--- config.mk ---
export PLATFORM = asap7
export DESIGN_NAME = multicycle_control_unit
export DESIGN_NICKNAME = d
export VERILOG_FILES = /design/src/rtl/multicycle_control_unit_pkg.sv /design/src/rtl/multicycle_control_unit_decode.sv /design/src/rtl/multicycle_control_unit.sv
export SDC_FILE = /design/constraint.sdc
export NUM_CORES = 1
export LEC_CHECK = 0
export BUFFER_PORTS_ARGS = -buffer_cell BUFx2_ASAP7_75t_R
export CORE_ASPECT_RATIO = 1.2
export CORE_UTILIZATION = 57
export CORNER = BC
export CTS_CLUSTER_DIAMETER = 20
export DETAILED_ROUTE_END_ITERATION = 7
export PLACE_DENSITY = 0.86
export SLEW_MARGIN = 20
export SYNTH_ARGS = -nofsm -noshare
export SYNTH_HDL_FRONTEND = slang
export SYNTH_SLANG_ARGS = --single-unit
--- constraint.sdc ---
# times in ps, capacitances in fF
create_clock -name CLK -period 450 [get_ports CLK]
set_clock_uncertainty 5 [all_clocks]
set_input_delay 67.5 -clock CLK [delete_from_list [all_inputs] [get_ports CLK]]
set_output_delay 67.5 -clock CLK [all_outputs]
set_load 0.5 [all_outputs]
--- src/rtl/multicycle_control_unit_pkg.sv ---
// Shared definitions for the multicycle control unit: opcodes, FSM state codes,
// datapath select codes, the control strobe bundle and the opcode classifier.
package cpu_defs;

   localparam logic [5:0] OP_ADD   = 6'b000000;
   localparam logic [5:0] OP_SUB   = 6'b000001;
   localparam logic [5:0] OP_ADDI  = 6'b000010;
   localparam logic [5:0] OP_OR    = 6'b010000;
   localparam logic [5:0] OP_AND   = 6'b010001;
   localparam logic [5:0] OP_ORI   = 6'b010010;
   localparam logic [5:0] OP_SLL   = 6'b011000;
   localparam logic [5:0] OP_SLT   = 6'b100110;
   localparam logic [5:0] OP_SLTIU = 6'b100111;
   localparam logic [5:0] OP_SW    = 6'b110000;
   localparam logic [5:0] OP_LW    = 6'b110001;
   localparam logic [5:0] OP_BEQ   = 6'b110100;
   localparam logic [5:0] OP_J     = 6'b111000;
   localparam logic [5:0] OP_JR    = 6'b111001;
   localparam logic [5:0] OP_JAL   = 6'b111010;
   localparam logic [5:0] OP_HALT  = 6'b111111;

   // The eight working states fill the 3-bit debug code; sHALT lives on bit 3,
   // so it reads 000 on the debug port and is told apart from sIF by InsMemRW = 0.
   typedef enum logic [3:0] {
      S_IF     = 4'b0000,
      S_ID     = 4'b0001,
      S_EXE_LS = 4'b0010,
      S_MEM    = 4'b0011,
      S_WB_LD  = 4'b0100,
      S_EXE_BR = 4'b0101,
      S_EXE_AL = 4'b0110,
      S_WB_AL  = 4'b0111,
      S_HALT   = 4'b1000
   } state_t;

   localparam logic [2:0] ALU_ADD  = 3'b000;
   localparam logic [2:0] ALU_SUB  = 3'b001;
   localparam logic [2:0] ALU_SLTU = 3'b010;
   localparam logic [2:0] ALU_SLT  = 3'b011;
   localparam logic [2:0] ALU_SLL  = 3'b100;
   localparam logic [2:0] ALU_OR   = 3'b101;
   localparam logic [2:0] ALU_AND  = 3'b110;

   localparam logic [1:0] PC_SEQ    = 2'b00;
   localparam logic [1:0] PC_BRANCH = 2'b01;
   localparam logic [1:0] PC_RS     = 2'b10;
   localparam logic [1:0] PC_JUMP   = 2'b11;

   localparam logic [1:0] RD_R31 = 2'b00;
   localparam logic [1:0] RD_RT  = 2'b01;
   localparam logic [1:0] RD_RD  = 2'b10;

   typedef enum logic [3:0] {
      C_R, C_I, C_BEQ, C_LD, C_ST, C_J, C_JAL, C_JR, C_HALT, C_NOP
   } op_class_t;

   typedef struct packed {
      logic       pc_wre;
      logic       ir_wre;
      logic       ins_mem_rw;
      logic       reg_wre;
      logic [1:0] reg_dst;
      logic       wr_reg_d_src;
      logic       alu_src_a;
      logic       alu_src_b;
      logic [2:0] alu_op;
      logic       ext_sel;
      logic       m_rd;
      logic       m_wr;
      logic       db_data_src;
      logic [1:0] pc_src;
   } ctrl_t;

   function automatic op_class_t op_class(input logic [5:0] op);
      case (op)
         OP_ADD, OP_SUB, OP_OR, OP_AND, OP_SLL, OP_SLT: return C_R;
         OP_ADDI, OP_ORI, OP_SLTIU:                     return C_I;
         OP_BEQ:  return C_BEQ;
         OP_LW:   return C_LD;
         OP_SW:   return C_ST;
         OP_J:    return C_J;
         OP_JAL:  return C_JAL;
         OP_JR:   return C_JR;
         OP_HALT: return C_HALT;
         default: return C_NOP;
      endcase
   endfunction

   function automatic logic [2:0] alu_op_of(input logic [5:0] op);
      case (op)
         OP_SUB:   return ALU_SUB;
         OP_OR,
         OP_ORI:   return ALU_OR;
         OP_AND:   return ALU_AND;
         OP_SLL:   return ALU_SLL;
         OP_SLT:   return ALU_SLT;
         OP_SLTIU: return ALU_SLTU;
         default:  return ALU_ADD;
      endcase
   endfunction

endpackage

--- src/rtl/multicycle_control_unit_decode.sv ---
// Pure combinational decode of (state, opcode, zero) into the datapath strobes.
module control_decode
   import cpu_defs::*;
#(
   parameter int OPW = 6
) (
   input  state_t         state_i,
   input  logic [OPW-1:0] opcode_i,
   input  logic           zero_i,
   output ctrl_t          ctrl_o
);

   op_class_t cls;

   assign cls = op_class(opcode_i);

   // NOTE: every field gets a default before the case, so no path leaves a latch.
   always_comb begin
      ctrl_o         = '0;
      ctrl_o.ext_sel = !(opcode_i == OP_ORI || opcode_i == OP_SLTIU);
      unique case (state_i)
         S_IF: begin
            ctrl_o.ins_mem_rw = 1'b1;
            ctrl_o.ir_wre     = 1'b1;
         end
         S_ID: begin
            case (cls)
               C_J: begin
                  ctrl_o.pc_wre = 1'b1;
                  ctrl_o.pc_src = PC_JUMP;
               end
               C_JAL: begin
                  ctrl_o.pc_wre       = 1'b1;
                  ctrl_o.pc_src       = PC_JUMP;
                  ctrl_o.reg_wre      = 1'b1;
                  ctrl_o.reg_dst      = RD_R31;
                  ctrl_o.wr_reg_d_src = 1'b0;
               end
               C_JR: begin
                  ctrl_o.pc_wre = 1'b1;
                  ctrl_o.pc_src = PC_RS;
               end
               C_NOP: begin
                  ctrl_o.pc_wre = 1'b1;
                  ctrl_o.pc_src = PC_SEQ;
               end
               default: ;
            endcase
         end
         S_EXE_AL: begin
            ctrl_o.alu_op    = alu_op_of(opcode_i);
            ctrl_o.alu_src_a = (opcode_i == OP_SLL);
            ctrl_o.alu_src_b = (cls == C_I);
         end
         S_WB_AL: begin
            ctrl_o.reg_wre      = 1'b1;
            ctrl_o.wr_reg_d_src = 1'b1;
            ctrl_o.reg_dst      = (cls == C_R) ? RD_RD : RD_RT;
            ctrl_o.pc_wre       = 1'b1;
         end
         S_EXE_BR: begin
            ctrl_o.alu_op = ALU_SUB;
            ctrl_o.pc_wre = 1'b1;
            ctrl_o.pc_src = zero_i ? PC_BRANCH : PC_SEQ;
         end
         S_EXE_LS: begin
            ctrl_o.alu_op    = ALU_ADD;
            ctrl_o.alu_src_b = 1'b1;
         end
         S_MEM: begin
            if (cls == C_ST) begin
               ctrl_o.m_wr   = 1'b1;
               ctrl_o.pc_wre = 1'b1;
            end else if (cls == C_LD) begin
               ctrl_o.m_rd = 1'b1;
            end
         end
         S_WB_LD: begin
            ctrl_o.m_rd         = 1'b1;
            ctrl_o.db_data_src  = 1'b1;
            ctrl_o.reg_wre      = 1'b1;
            ctrl_o.reg_dst      = RD_RT;
            ctrl_o.wr_reg_d_src = 1'b1;
            ctrl_o.pc_wre       = 1'b1;
         end
         default: ;
      endcase
   end

endmodule

--- src/rtl/multicycle_control_unit.sv ---
// Multicycle CPU control FSM: holds the state register and next-state logic,
// and gates the write enables off while Reset is held.
module multicycle_control_unit
   import cpu_defs::*;
#(
   parameter int OPW    = 6,
   parameter int ALUOPW = 3
) (
   input  logic              CLK,
   input  logic              Reset,
   input  logic [OPW-1:0]    opcode,
   input  logic              zero,
   output logic              PCWre,
   output logic              IRWre,
   output logic              InsMemRW,
   output logic              RegWre,
   output logic [1:0]        RegDst,
   output logic              WrRegDSrc,
   output logic              ALUSrcA,
   output logic              ALUSrcB,
   output logic [ALUOPW-1:0] ALUOp,
   output logic              ExtSel,
   output logic              mRD,
   output logic              mWR,
   output logic              DBDataSrc,
   output logic [1:0]        PCSrc,
   output logic [2:0]        state
);

   state_t    state_q, state_d;
   op_class_t cls;
   ctrl_t     ctrl;

   assign cls = op_class(opcode);

   always_comb begin
      state_d = state_q;
      unique case (state_q)
         S_IF: state_d = S_ID;
         S_ID: begin
            case (cls)
               C_J, C_JAL, C_JR, C_NOP: state_d = S_IF;
               C_HALT:                  state_d = S_HALT;
               C_BEQ:                   state_d = S_EXE_BR;
               C_LD, C_ST:              state_d = S_EXE_LS;
               default:                 state_d = S_EXE_AL;
            endcase
         end
         S_EXE_AL: state_d = S_WB_AL;
         S_EXE_LS: state_d = S_MEM;
         S_MEM:    state_d = (cls == C_LD) ? S_WB_LD : S_IF;
         S_HALT:   state_d = S_HALT;
         S_WB_AL, S_EXE_BR, S_WB_LD: state_d = S_IF;
         default:  state_d = S_IF;
      endcase
   end

   // NOTE: state flops use non-blocking assignment so they all sample pre-edge values.
   always_ff @(posedge CLK or posedge Reset) begin
      if (Reset) state_q <= S_IF;
      else       state_q <= state_d;
   end

   control_decode #(.OPW(OPW)) u_decode (
      .state_i  (state_q),
      .opcode_i (opcode),
      .zero_i   (zero),
      .ctrl_o   (ctrl)
   );

   // State already reads sIF during reset; the write enables must stay quiet too.
   assign PCWre     = ctrl.pc_wre  & ~Reset;
   assign IRWre     = ctrl.ir_wre  & ~Reset;
   assign RegWre    = ctrl.reg_wre & ~Reset;
   assign mWR       = ctrl.m_wr    & ~Reset;
   assign InsMemRW  = ctrl.ins_mem_rw;
   assign RegDst    = ctrl.reg_dst;
   assign WrRegDSrc = ctrl.wr_reg_d_src;
   assign ALUSrcA   = ctrl.alu_src_a;
   assign ALUSrcB   = ctrl.alu_src_b;
   assign ALUOp     = ctrl.alu_op;
   assign ExtSel    = ctrl.ext_sel;
   assign mRD       = ctrl.m_rd;
   assign DBDataSrc = ctrl.db_data_src;
   assign PCSrc     = ctrl.pc_src;
   assign state     = state_q[2:0];

endmodule

## Word level (Yosys, flattened, before mapping)

Memory sizes are Yosys's and may differ from the RTL's.
Cells that the tools add are included.
W data, S select, Z words.

| storage, ports and cells | value |
|---|---|
| bits in registers | 4 |
| logic and storage cells | 61 |
| RAM bits | 0 |
| bits in read-only memories | 576 |
| bits in latches | 0 |
| memories kept | 3 |

| cells by class | value |
|---|---|
| reduce and logical (&&, ||, !) cells | 8 |
| $lt $le $gt $ge | 0 |
| equal/unequal tests | 23 |
| divide/modulo/power cells | 0 |
| multiplexer cells | 21 |
| shift-type cells | 0 |
| multiply operators | 0 |
| bitwise gates (word level) | 5 |
| add/subtract/negate cells | 0 |

Memory list:

| name | words | width | rd ports | clocked after Yosys merged registers in | write ports | RTL line | RTL |
|---|---|---|---|---|---|---|---|
| (name not given) | 64 | 4 | 1 | 0 | 0 | multicycle_control_unit_pkg.sv:75 | `case (op)` |
| (name not given) | 64 | 4 | 1 | 0 | 0 | multicycle_control_unit_pkg.sv:75 |  |
| (name not given) | 16 | 4 | 1 | 0 | 0 | multicycle_control_unit.sv:41 | `case (cls)` |

Operators with widths:

| kind | count |
|---|---|
| $eq A4 B3 Y1 const B | 8 |
| $eq A6 B5 Y1 const B | 4 |
| $pmux W4 S6 | 1 |
| $pmux W3 S6 | 1 |
| $eq A4 B2 Y1 const B | 4 |
| $eq A6 B6 Y1 const B | 2 |
| $pmux W4 S3 | 1 |
| $eq A4 B1 Y1 const B | 2 |
| $eq A4 B4 Y1 const B | 2 |
| $logic_not A4 Y1 | 2 |
| $mux W1 | 8 |
| $pmux W2 S2 | 2 |
| $eq A6 B1 Y1 const B | 1 |
| $pmux W3 S2 | 1 |
| $and A1 B1 Y1 | 4 |
| $mux W2 | 2 |
| $mux W4 | 1 |
| $pmux W1 S2 | 2 |
| $reduce_or A2 Y1 | 2 |
| $reduce_or A4 Y1 | 1 |
| $mux W3 | 1 |
| $pmux W1 S3 | 1 |
| $reduce_or A3 Y1 | 1 |
| $logic_not A1 Y1 | 1 |
| other kinds (2) | 2 |

## Logic depth before layout (Yosys ltp)

Gate-level depths: netlist of run 1.
An unclocked memory read counts as a cell.

| depth | value |
|---|---|
| depth after elaboration | 6 |
| mapped depth | 7 |
| gate-level depth less buffers | 6 |

## Cells and area by module

From an unflattened synthesis of run 1, not the netlist that was laid out.

| unflattened totals | value |
|---|---|
| cell total of the unflattened synthesis | 176 |
| area, all modules | 17.350 sq um |

Modules (own cells, without submodules):

| module | cells an instance | area each (sq um) | sequential area each (sq um) | instances |
|---|---|---|---|---|
| control_decode | 104 | 9.419 | 0.000 | 1 |
| multicycle_control_unit | 72 | 7.932 | 1.516 | 1 |

## Worst setup path after synthesis of run 1

Ideal clock, no wire load.

| timing | value |
|---|---|
| path type | input port to output port |
| from | in opcode[3] |
| to | out PCWre |
| data arrival time | 186.0 ps |
| setup slack | 191.5 ps |
| stages on the path | 7 |
| path buffers | 1 |
| cells stage by stage | BUFx6f -> AND3x1 -> AO21x1 -> AND4x1 -> AO21x2 -> AO32x1 -> OA21x2 |

| on the way | value |
|---|---|
| longest elaborated chain between the ends | 6 |
| elaborated cells between the ends (all ways) | 11 |
| those cells by class | eq/ne: 5; mux: 3; bitwise: 1; reduce/logical: 1; memory: 1 |

RTL lines:

| item | RTL line | RTL |
|---|---|---|
| start: declaration | multicycle_control_unit.sv:11 | `input logic [OPW-1:0] opcode,` |
| $mem_v2 Z64 W4 * | - |  |
| $eq A4 B4 Y1 / $eq A4 B3 Y1 (equally long branches) | multicycle_control_unit_decode.sv:27 | `case (cls)` |
| $reduce_or A4 Y1 (no source line) | - |  |
| $mux W1 | multicycle_control_unit_decode.sv:27 |  |
| $pmux W1 S3 * | multicycle_control_unit_decode.sv:21 | `unique case (state_i)` |
| $and A1 B1 Y1 * | multicycle_control_unit.sv:72 | `assign PCWre = ctrl.pc_wre & ~Reset;` |
| end: declaration | multicycle_control_unit.sv:13 | `output logic PCWre,` |

Every way passes the cells marked *; elsewhere a longest branch is shown, timed or not.

## Worst setup path after layout of run 1

| timing | value |
|---|---|
| from | in opcode[0] |
| to | out PCWre |

The elaborated chain is that of the path after synthesis.

==> results_dict.tcl, run 1 <==
set metrics [dict create \
    vias_per_cell 6.71 \
    grt_max_degree 17 \
    netlist_top_cells_area "AND3x1 13%, DFFASRHQNx1 12%, AO21x1 9.4%" \
    syn_to_final_growth_pct 17.3 \
    fmax_mhz 3260 \
    syn-cell-area_um2 13.0 \
    final-hold-violation-count 0 \
    grt_pass1_wl_um 489 \
    setup_viol 0 \
    worstMarginPinSlew_ps 70.2 \
    fp.dieH_um 7.23 \
    synth_top_area_cell "AND3x1" \
    syn_inst 126 \
    dr.pass1.iters 4 \
    ff2ff_path_depth 4 \
    whs_ps 44.3 \
    diodes 0 \
    drv_cap 0 \
    fin_nets 160 \
    setup_ws_ps 143 \
    die_area_um2 45.9 \
    crit_type "primary input to output port" \
    wl_m4_um 31 \
    irDropWorstVdd_v 0.00478 \
    root_buffer "BUFx2" \
    power_density_nw_per_um2 9660 \
    min_path_type "primary input to async pin" \
    top_layer "M5" \
    wl_m3_um 158 \
    place.gp.congestion 0.488 \
    cts_tree "built" \
    postLayoutCoreUtil_pct 68.7 \
    maxSlewViolCount 0 \
    timing.setup.tns_ps 0 \
    largest_register "state_q" \
    dp.cells 184 \
    clock-sinks 4 \
    grt_pass1_vias 1146 \
    cp.arrival_ps 235 \
    rows 19 \
    required_ps 378 \
    ctsResizeCount 0 \
    cts_made_buffers 3 \
    instances_no_fill 187 \
    dp_worst_setup_slack_ps 144 \
    drtIter0Drc 23 \
    ys.flop_type "DFFASRHQNx1" \
    ys_seq_area_share_pct 11.7 \
    yosys_register_bits 4 \
    rsz0062_at_grt "false" \
    overflow 0 \
    insertion_delay_ps 25 \
    ios 30 \
    via_count 1254 \
    grt_usage_pct 7.88 \
    run_status "complete, no violations" \
    final_antenna_net_count 0 \
    path_clk_slew_ps 7 \
    hold_buffers 0 \
    fin_crit_sh_pct 68.2 \
    finalCriticalPeriod_ps 307 \
    cp-end-kind "output port" \
    dp_hpwl_um 239 \
    cts_setup_buffers 0 \
    cp_max_fo 12 \
    clk_path_buf_depth 2 \
    syn_area_per_cell_um2 0.103 \
    fp.coreArea_um2 22.2 \
    async_reset_ff_share_pct 100 \
    h-tree-depth 1 \
    slew_headroom_pct 78.1 \
    ys_warn_count 1 \
    route.detailed.drc 0 \
    startpoint_type "primary input" \
    portBuffers 29 \
    fp.dieW_um 6.36 \
    p_leak_nw 9.32 \
    n_fill_cell 133 \
    reg.largest.list "state_q (4)" \
    largest_reg_flops 4 \
    initial_utilization_pct 58.6 \
    yosysTopAreaCellShare_pct 12.8 \
    drt-m2-wl_um 91 \
    reg2reg_slack_ps 269 \
    wl_per_cell_um 1.57 \
    yosys.cell_types.count 33 \
    final_layout_size_suffix_gt1_share_pct 40.9 \
    drt_wl_total_um 294 \
]
==> cells in the mapped netlist, drive strengths merged (2+ instances only) <==
cell       count
AND3          19
OA211          2
AOI21          2
NOR2           5
AND4          11
OR2            4
INV           16
AO21          15
MAJ            2
DFFASRHQN      4
NOR3           2
BUF           12
AND2           7
AO32           5
NAND2          6
OR3            4
OA21           4
==> power breakdown <==
| part | total, mW | switching [mW] | internal (mW) |
|---|---|---|---|
| Sequential | 0.0346 | 0.0157 | 0.0189 |
| Combinational | 0.0983 | 0.0474 | 0.0509 |
| Clock | 0.0141 | 0.00536 | 0.00877 |
==> metal layers <==
metal	vias to the layer above	track usage, %
M2	644	15.8
M5	0	3.18
M4	17	1.43
M7	-	0
M1	490	-
M6	0	0
M3	103	17.6
==> worst paths after layout <==
path / startpoint / endpoint
worst max-delay path: opcode[0] / PCWre
worst min-delay path: Reset / state_q[0]$_DFF_PP0_
worst max register to register: state_q[0]$_DFF_PP0_ / state_q[2]$_DFF_PP0_
worst min register to register: state_q[2]$_DFF_PP0_ / state_q[3]$_DFF_PP0_
max in group asynchronous: Reset / state_q[1]$_DFF_PP0_
min in group CLK: state_q[2]$_DFF_PP0_ / state_q[3]$_DFF_PP0_
==> logic make-up after synthesis <==
logic type	count (synthesis)	synth area share, %
simple gates	60	44.7
compound gates	31	24.9
other cells	1	0.337
fa+ha+maj	2	2.02
buf+inv	28	16.3
flops	4	11.7
==> through the flow <==
| step | total power, mW | area, um^2 |
|---|---|---|
| finish | 0.147 | 15.2 |
| detailed placement | 0.132 | 15.0 |
| global placement | 0.131 | 15.0 |
| CTS | 0.146 | 15.2 |
| global route | 0.152 | 15.2 |
| floorplan | 0.119 | 13.1 |
==> cell type report <==
cell class	instances	area, um^2	area share (%)
Clock buffer	3	0.219	1.44
Inverter	16	0.787	5.17
Multi-Input combinational cell	93	9.30	61.1
Sequential cell	4	1.52	9.96
Tap cell	38	1.11	7.28
Tie cell	4	0.175	1.15
Timing Repair Buffer	29	2.11	13.9
==> critical path: stages <==
cell and delay (ps):
BUFx2 26, INVx1 25, AO21x1 22, AO21x1 14
AO21x2 25, AO32x1 23, OA21x2 17, BUFx2 13
==> placed cells by master, fill, tap and decap left out, types with 3 or more instances in the layout <==
| master | instances |
|---|---|
| BUFx2 | 32 |
| AND3x1 | 19 |
| AO21x1 | 14 |
| INVx1 | 11 |
| AND4x1 | 11 |
| AND2x2 | 7 |
| NOR2x1 | 5 |
| AO32x1 | 5 |
| NAND2x1 | 5 |
| INVx2 | 4 |
| OR2x2 | 4 |
| OA21x2 | 4 |
| DFFASRHQNx1 | 4 |
| TIEHIx1 | 4 |
| OR3x1 | 3 |
Power figures use the tool's default switching activity.
==> run 2, diff against run 1 <==
Settings changed: CORE_UTILIZATION 57 to 53, PLACE_DENSITY 0.86 to 0.81.
Clock period 450 ps to 295 ps, I/O delays scaled along.
==> results_dict.tcl, run 2 (synthesis gave the netlist of run 1 again) <==
set metrics [dict create \
    timing.setup.tns_ps 0 \
    rsz0062_at_grt "false" \
    fp.dieH_um 7.42 \
    largest_register "state_q" \
    root_buffer "BUFx2" \
    fin_nets 161 \
    clkPwrFrac_pct 9.6 \
    grt_pass1_wl_um 488 \
    drtIter0Drc 20 \
    min_path_type "primary input to async pin" \
    drv_cap 0 \
    initial_utilization_pct 56.4 \
    fp.coreArea_um2 23.0 \
    place.gp.congestion 0.478 \
    r2r-start "state_q[0]$_DFF_PP0_" \
    worstMarginPinSlew_ps 58.6 \
    cp_max_fo 12 \
    via_count 1202 \
    critPathCapture "PCWre" \
    finalCriticalPeriod_ps 259 \
    fmax_mhz 3870 \
    slew_headroom_pct 81.7 \
    wl_per_cell_um 1.55 \
    slowest_delay_ps 26 \
    cp-end-kind "output port" \
    dr.pass1.iters 4 \
    instances_no_fill 188 \
    ios 30 \
    h-tree-depth 1 \
    overflow 0 \
    run_status "complete, no violations" \
    clock-sinks 4 \
    fp.dieW_um 6.52 \
    startpoint "opcode[0]" \
    final_common_cell "BUFx2" \
    hold_buffers 0 \
    cts_setup_buffers 0 \
    p_sw_share_pct 46.1 \
    grt_pass1_vias 1102 \
    p_seq_share_pct 20.1 \
    cp_slowest_cell "BUFx2" \
    cts_made_buffers 3 \
    cts_tree "built" \
    finalPower_uw 227 \
    dp.cells 185 \
    insertion_delay_ps 26 \
    path_clk_slew_ps 8 \
    final-hold-violation-count 0 \
    n_fill_cell 154 \
    ctsResizeCount 0 \
    crit_type "primary input to output port" \
    wl_m4_um 26 \
    irDropWorstVdd_v 0.00667 \
    reg2reg_slack_ps 119 \
    portBuffers 29 \
    diodes 0 \
    fin_crit_sh_pct 87.6 \
    power_density_nw_per_um2 14800 \
    required_ps 246 \
    reg.largest.list "state_q (4)" \
    regArea_um2 1.52 \
    setup_viol 0 \
    clk_path_buf_depth 2 \
    rows 19 \
    drt_wl_total_um 292 \
    final_antenna_net_count 0 \
    route.detailed.drc 0 \
    ff2ff_path_depth 4 \
    p_leak_nw 9.44 \
    dp_hpwl_um 238 \
    drt-m2-wl_um 100 \
    layout_common_cells "32 x BUFx2, 19 x AND3x1, 14 x AO21x1" \
    vias_per_cell 6.39 \
    cp.arrival_ps 209 \
    grt_max_degree 17 \
    startpoint_type "primary input" \
    intPower_uw 123 \
    cp_cell_sequence "BUFx2, INVx1, AO21x1, AO21x1, AO21x2, AO32x1, OA21x2, BUFx2" \
    grt_usage_pct 7.46 \
    maxSlewViolCount 0 \
    multi_input_area_um2 9.30 \
    syn_to_final_growth_pct 18.0 \
    switchingPower_uw 105 \
    wl_m3_um 154 \
    largest_reg_flops 4 \
    die_area_um2 48.3 \
    pwr-share-comb_pct 70.3 \
    final_layout_size_suffix_gt1_share_pct 41.3 \
    timing.rr.end "state_q[2]$_DFF_PP0_" \
]
[run 2: stage by stage]
step	setup slack, ps	instance area (um^2)	utilization [%]	hold slack [ps]
floorplan	83.0	13.1	-	36.7
global placement	40.5	15.1	65.6	47.8
detailed placement	38.1	15.1	65.6	47.8
CTS	38.1	15.3	66.6	20.4
global route	31.9	15.3	66.6	21.2
finish	36.4	15.3	66.6	20.9
[run 2: how the worst min path moves through the flow]
stage                                      end  slack [ps]  depth (start not counted)
after global placement    state_q[2]$_DFF_PP0_          48                          2
final                     state_q[3]$_DFF_PP0_          21                          2
after CTS                 state_q[3]$_DFF_PP0_          20                          2
after floorplan           state_q[0]$_DFF_PP0_          37                          1
after detailed placement  state_q[0]$_DFF_PP0_          48                          2
after global routing      state_q[3]$_DFF_PP0_          21                          2
[run 2: power by group through the flow]
stage	registers, mW	clock network, mW	logic, mW
2_1_floorplan	0.0331	0	0.148
3_3_place_gp	0.0457	0	0.158
3_5_place_dp	0.0460	0	0.159
4_1_cts	0.0456	0.0222	0.160
5_1_grt	0.0465	0.0230	0.167
6_report	0.0457	0.0219	0.160
[run 2: cell type report]
class / count / area share, %
multi-input combinational: 93 / 60.8
timing repair buffer: 30 / 14.4
sequential: 4 / 9.90
tap: 38 / 7.24
inverter: 16 / 5.14
clock buffer: 3 / 1.43
tie: 4 / 1.14
[run 2: routing by layer]
metal  part of all wire (%)  global-route usage (%)
M2                       34                    15.9
M7                        0                       0
M5                      3.8                    2.98
M6                        0                       0
M3                       53                    15.4
M4                      8.9                    1.83
[run 2: critical path: cells and delay by family]
family / cells / cell delay (ps)
AOI/OAI and AO/OA: 5 / 99
buffers and inverters: 3 / 63
==> run 3, diff against run 2 <==
Clock period 295 ps to 270 ps, I/O delays scaled along.
==> results_dict.tcl, run 3 (synthesis gave the netlist of run 1 again) <==
set metrics [dict create \
    power_density_nw_per_um2 16100 \
    fp.dieH_um 7.42 \
    run_status "complete, no violations" \
    final_common_cell "BUFx2" \
    rows 19 \
    cp_top_family "simple AND/OR/NAND/NOR gates" \
    final-hold-violation-count 0 \
    worstMarginPinSlew_ps 60.2 \
    dr.pass1.iters 4 \
    final_antenna_net_count 0 \
    place_area_um2 15.4 \
    fin_crit_sh_pct 93.0 \
    dp_hpwl_um 238 \
    cp_cell_sequence "AND3x1, AND3x1, AND4x1, AO32x1, BUFx2" \
    cts_made_buffers 3 \
    initial_utilization_pct 56.4 \
    root_buffer "BUFx2" \
    fp.dieW_um 6.52 \
    place.gp.congestion 0.478 \
    dp_worst_setup_slack_ps 31.9 \
    fin_area_um2 15.6 \
    overflow 0 \
    drt_wl_total_um 291 \
    fin_nets 164 \
    vias_per_cell 6.57 \
    h-tree-depth 1 \
    rsz0062_at_grt "false" \
    ctsResizeCount 0 \
    grt_usage_pct 7.39 \
    wl_per_cell_um 1.52 \
    dp.cells 188 \
    die_area_um2 48.3 \
    fp.coreArea_um2 23.0 \
    portBuffers 29 \
    cts_setup_buffers 0 \
    largest_reg_flops 4 \
    crit_type "register to output port" \
    cp_max_fo 9 \
    slew_headroom_pct 81.2 \
    min_path_type "primary input to async pin" \
    layout_common_cells "32 x BUFx2, 19 x AND3x1, 14 x AO21x1" \
    setup_viol 0 \
    irDropWorstVdd_v 0.00822 \
    setup_ws_ps 18.8 \
    diodes 0 \
    via_count 1255 \
    clock-sinks 4 \
    startpoint_type "register" \
    grt_max_degree 17 \
    cts_tree "built" \
    cpMostUsedCell "AND3x1" \
    largest_register "state_q" \
    instances_no_fill 191 \
    cp_slowest_cell "DFFASRHQNx1" \
    drv_cap 0 \
    final_layout_size_suffix_gt1_share_pct 42.5 \
    cp.arrival_ps 206 \
    finalCriticalPeriod_ps 251 \
    grt_pass1_wl_um 483 \
    required_ps 225 \
    hold_buffers 0 \
    drtIter0Drc 32 \
    route.detailed.drc 0 \
    syn_to_final_growth_pct 20.0 \
    p_leak_nw 9.71 \
    clk_path_buf_depth 2 \
    reg.largest.list "state_q (4)" \
    cp-end-kind "output port" \
    slowest_delay_ps 63 \
    path_clk_slew_ps 7 \
    grt_pass1_vias 1107 \
    cp_num_buf_inv 1 \
    maxSlewViolCount 0 \
    ios 30 \
    fmax_mhz 3980 \
    insertion_delay_ps 25 \
    timing.setup.tns_ps 0 \
]
## run 3: cell types whose count changed in the layout (fill, tap and decap cells not counted), sizes merged
cell	before	now
BUF	33	36
## run 3: cell type report
cell class                 instances  area [um^2]
multi-input combinational         93         9.30
fill                             150         7.42
sequential                         4         1.52
timing repair buffer              33         2.46
tie                                4        0.175
inverter                          16        0.787
clock buffer                       3        0.219
tap                               38         1.11
## run 3: per-stage QoR
| step | power (mW) | hold WS (ps) | utilization, % |
|---|---|---|---|
| 3_5_place_dp | 0.226 | 44.0 | 66.8 |
| 3_3_place_gp | 0.225 | 44.0 | 66.8 |
| 4_1_cts | 0.251 | 17.5 | 67.7 |
| 6_report | 0.251 | 17.3 | 67.7 |
| 2_1_floorplan | 0.198 | 33.0 | - |
| 5_1_grt | 0.260 | 17.3 | 67.7 |
## run 3: worst reg2reg max path: cells and delay by family (launching register included)
kind | cells | stage delay [ps]
AND/OR/NAND/NOR | 2 | 58
AO/OA/AOI/OAI | 1 | 21
buffers and inverters | 1 | 20
flip-flops | 1 | 63
## run 3: routing by layer
layer | GRT usage [%] | vias up | routed length [um]
M7 | 0 | - | 0
M6 | 0 | 0 | 0
M5 | 2.22 | 0 | 9
M4 | 2.26 | 13 | 27
M3 | 15.5 | 86 | 154
M2 | 15.7 | 658 | 100
M1 | - | 498 | -
## run 3: final timing paths
kind                            cells after the start                 start                   end  slack, ps
worst max-delay path                                5  state_q[0]$_DFF_PP0_              ALUOp[0]         19
min in group CLK                                    4             opcode[3]  state_q[1]$_DFF_PP0_         54
max in group asynchronous                           2                 Reset  state_q[3]$_DFF_PP0_        232
worst max register to register                      4  state_q[0]$_DFF_PP0_  state_q[2]$_DFF_PP0_         90
worst min register to register                      2  state_q[3]$_DFF_PP0_  state_q[1]$_DFF_PP0_         59
worst min-delay path                                2                 Reset  state_q[2]$_DFF_PP0_         17
## run 3: where the power goes
group          switching [mW]  internal [mW]  total, mW
clock network         0.00898         0.0146     0.0236
registers              0.0161         0.0315     0.0476
logic                  0.0897         0.0898      0.180
total                   0.115          0.136      0.251
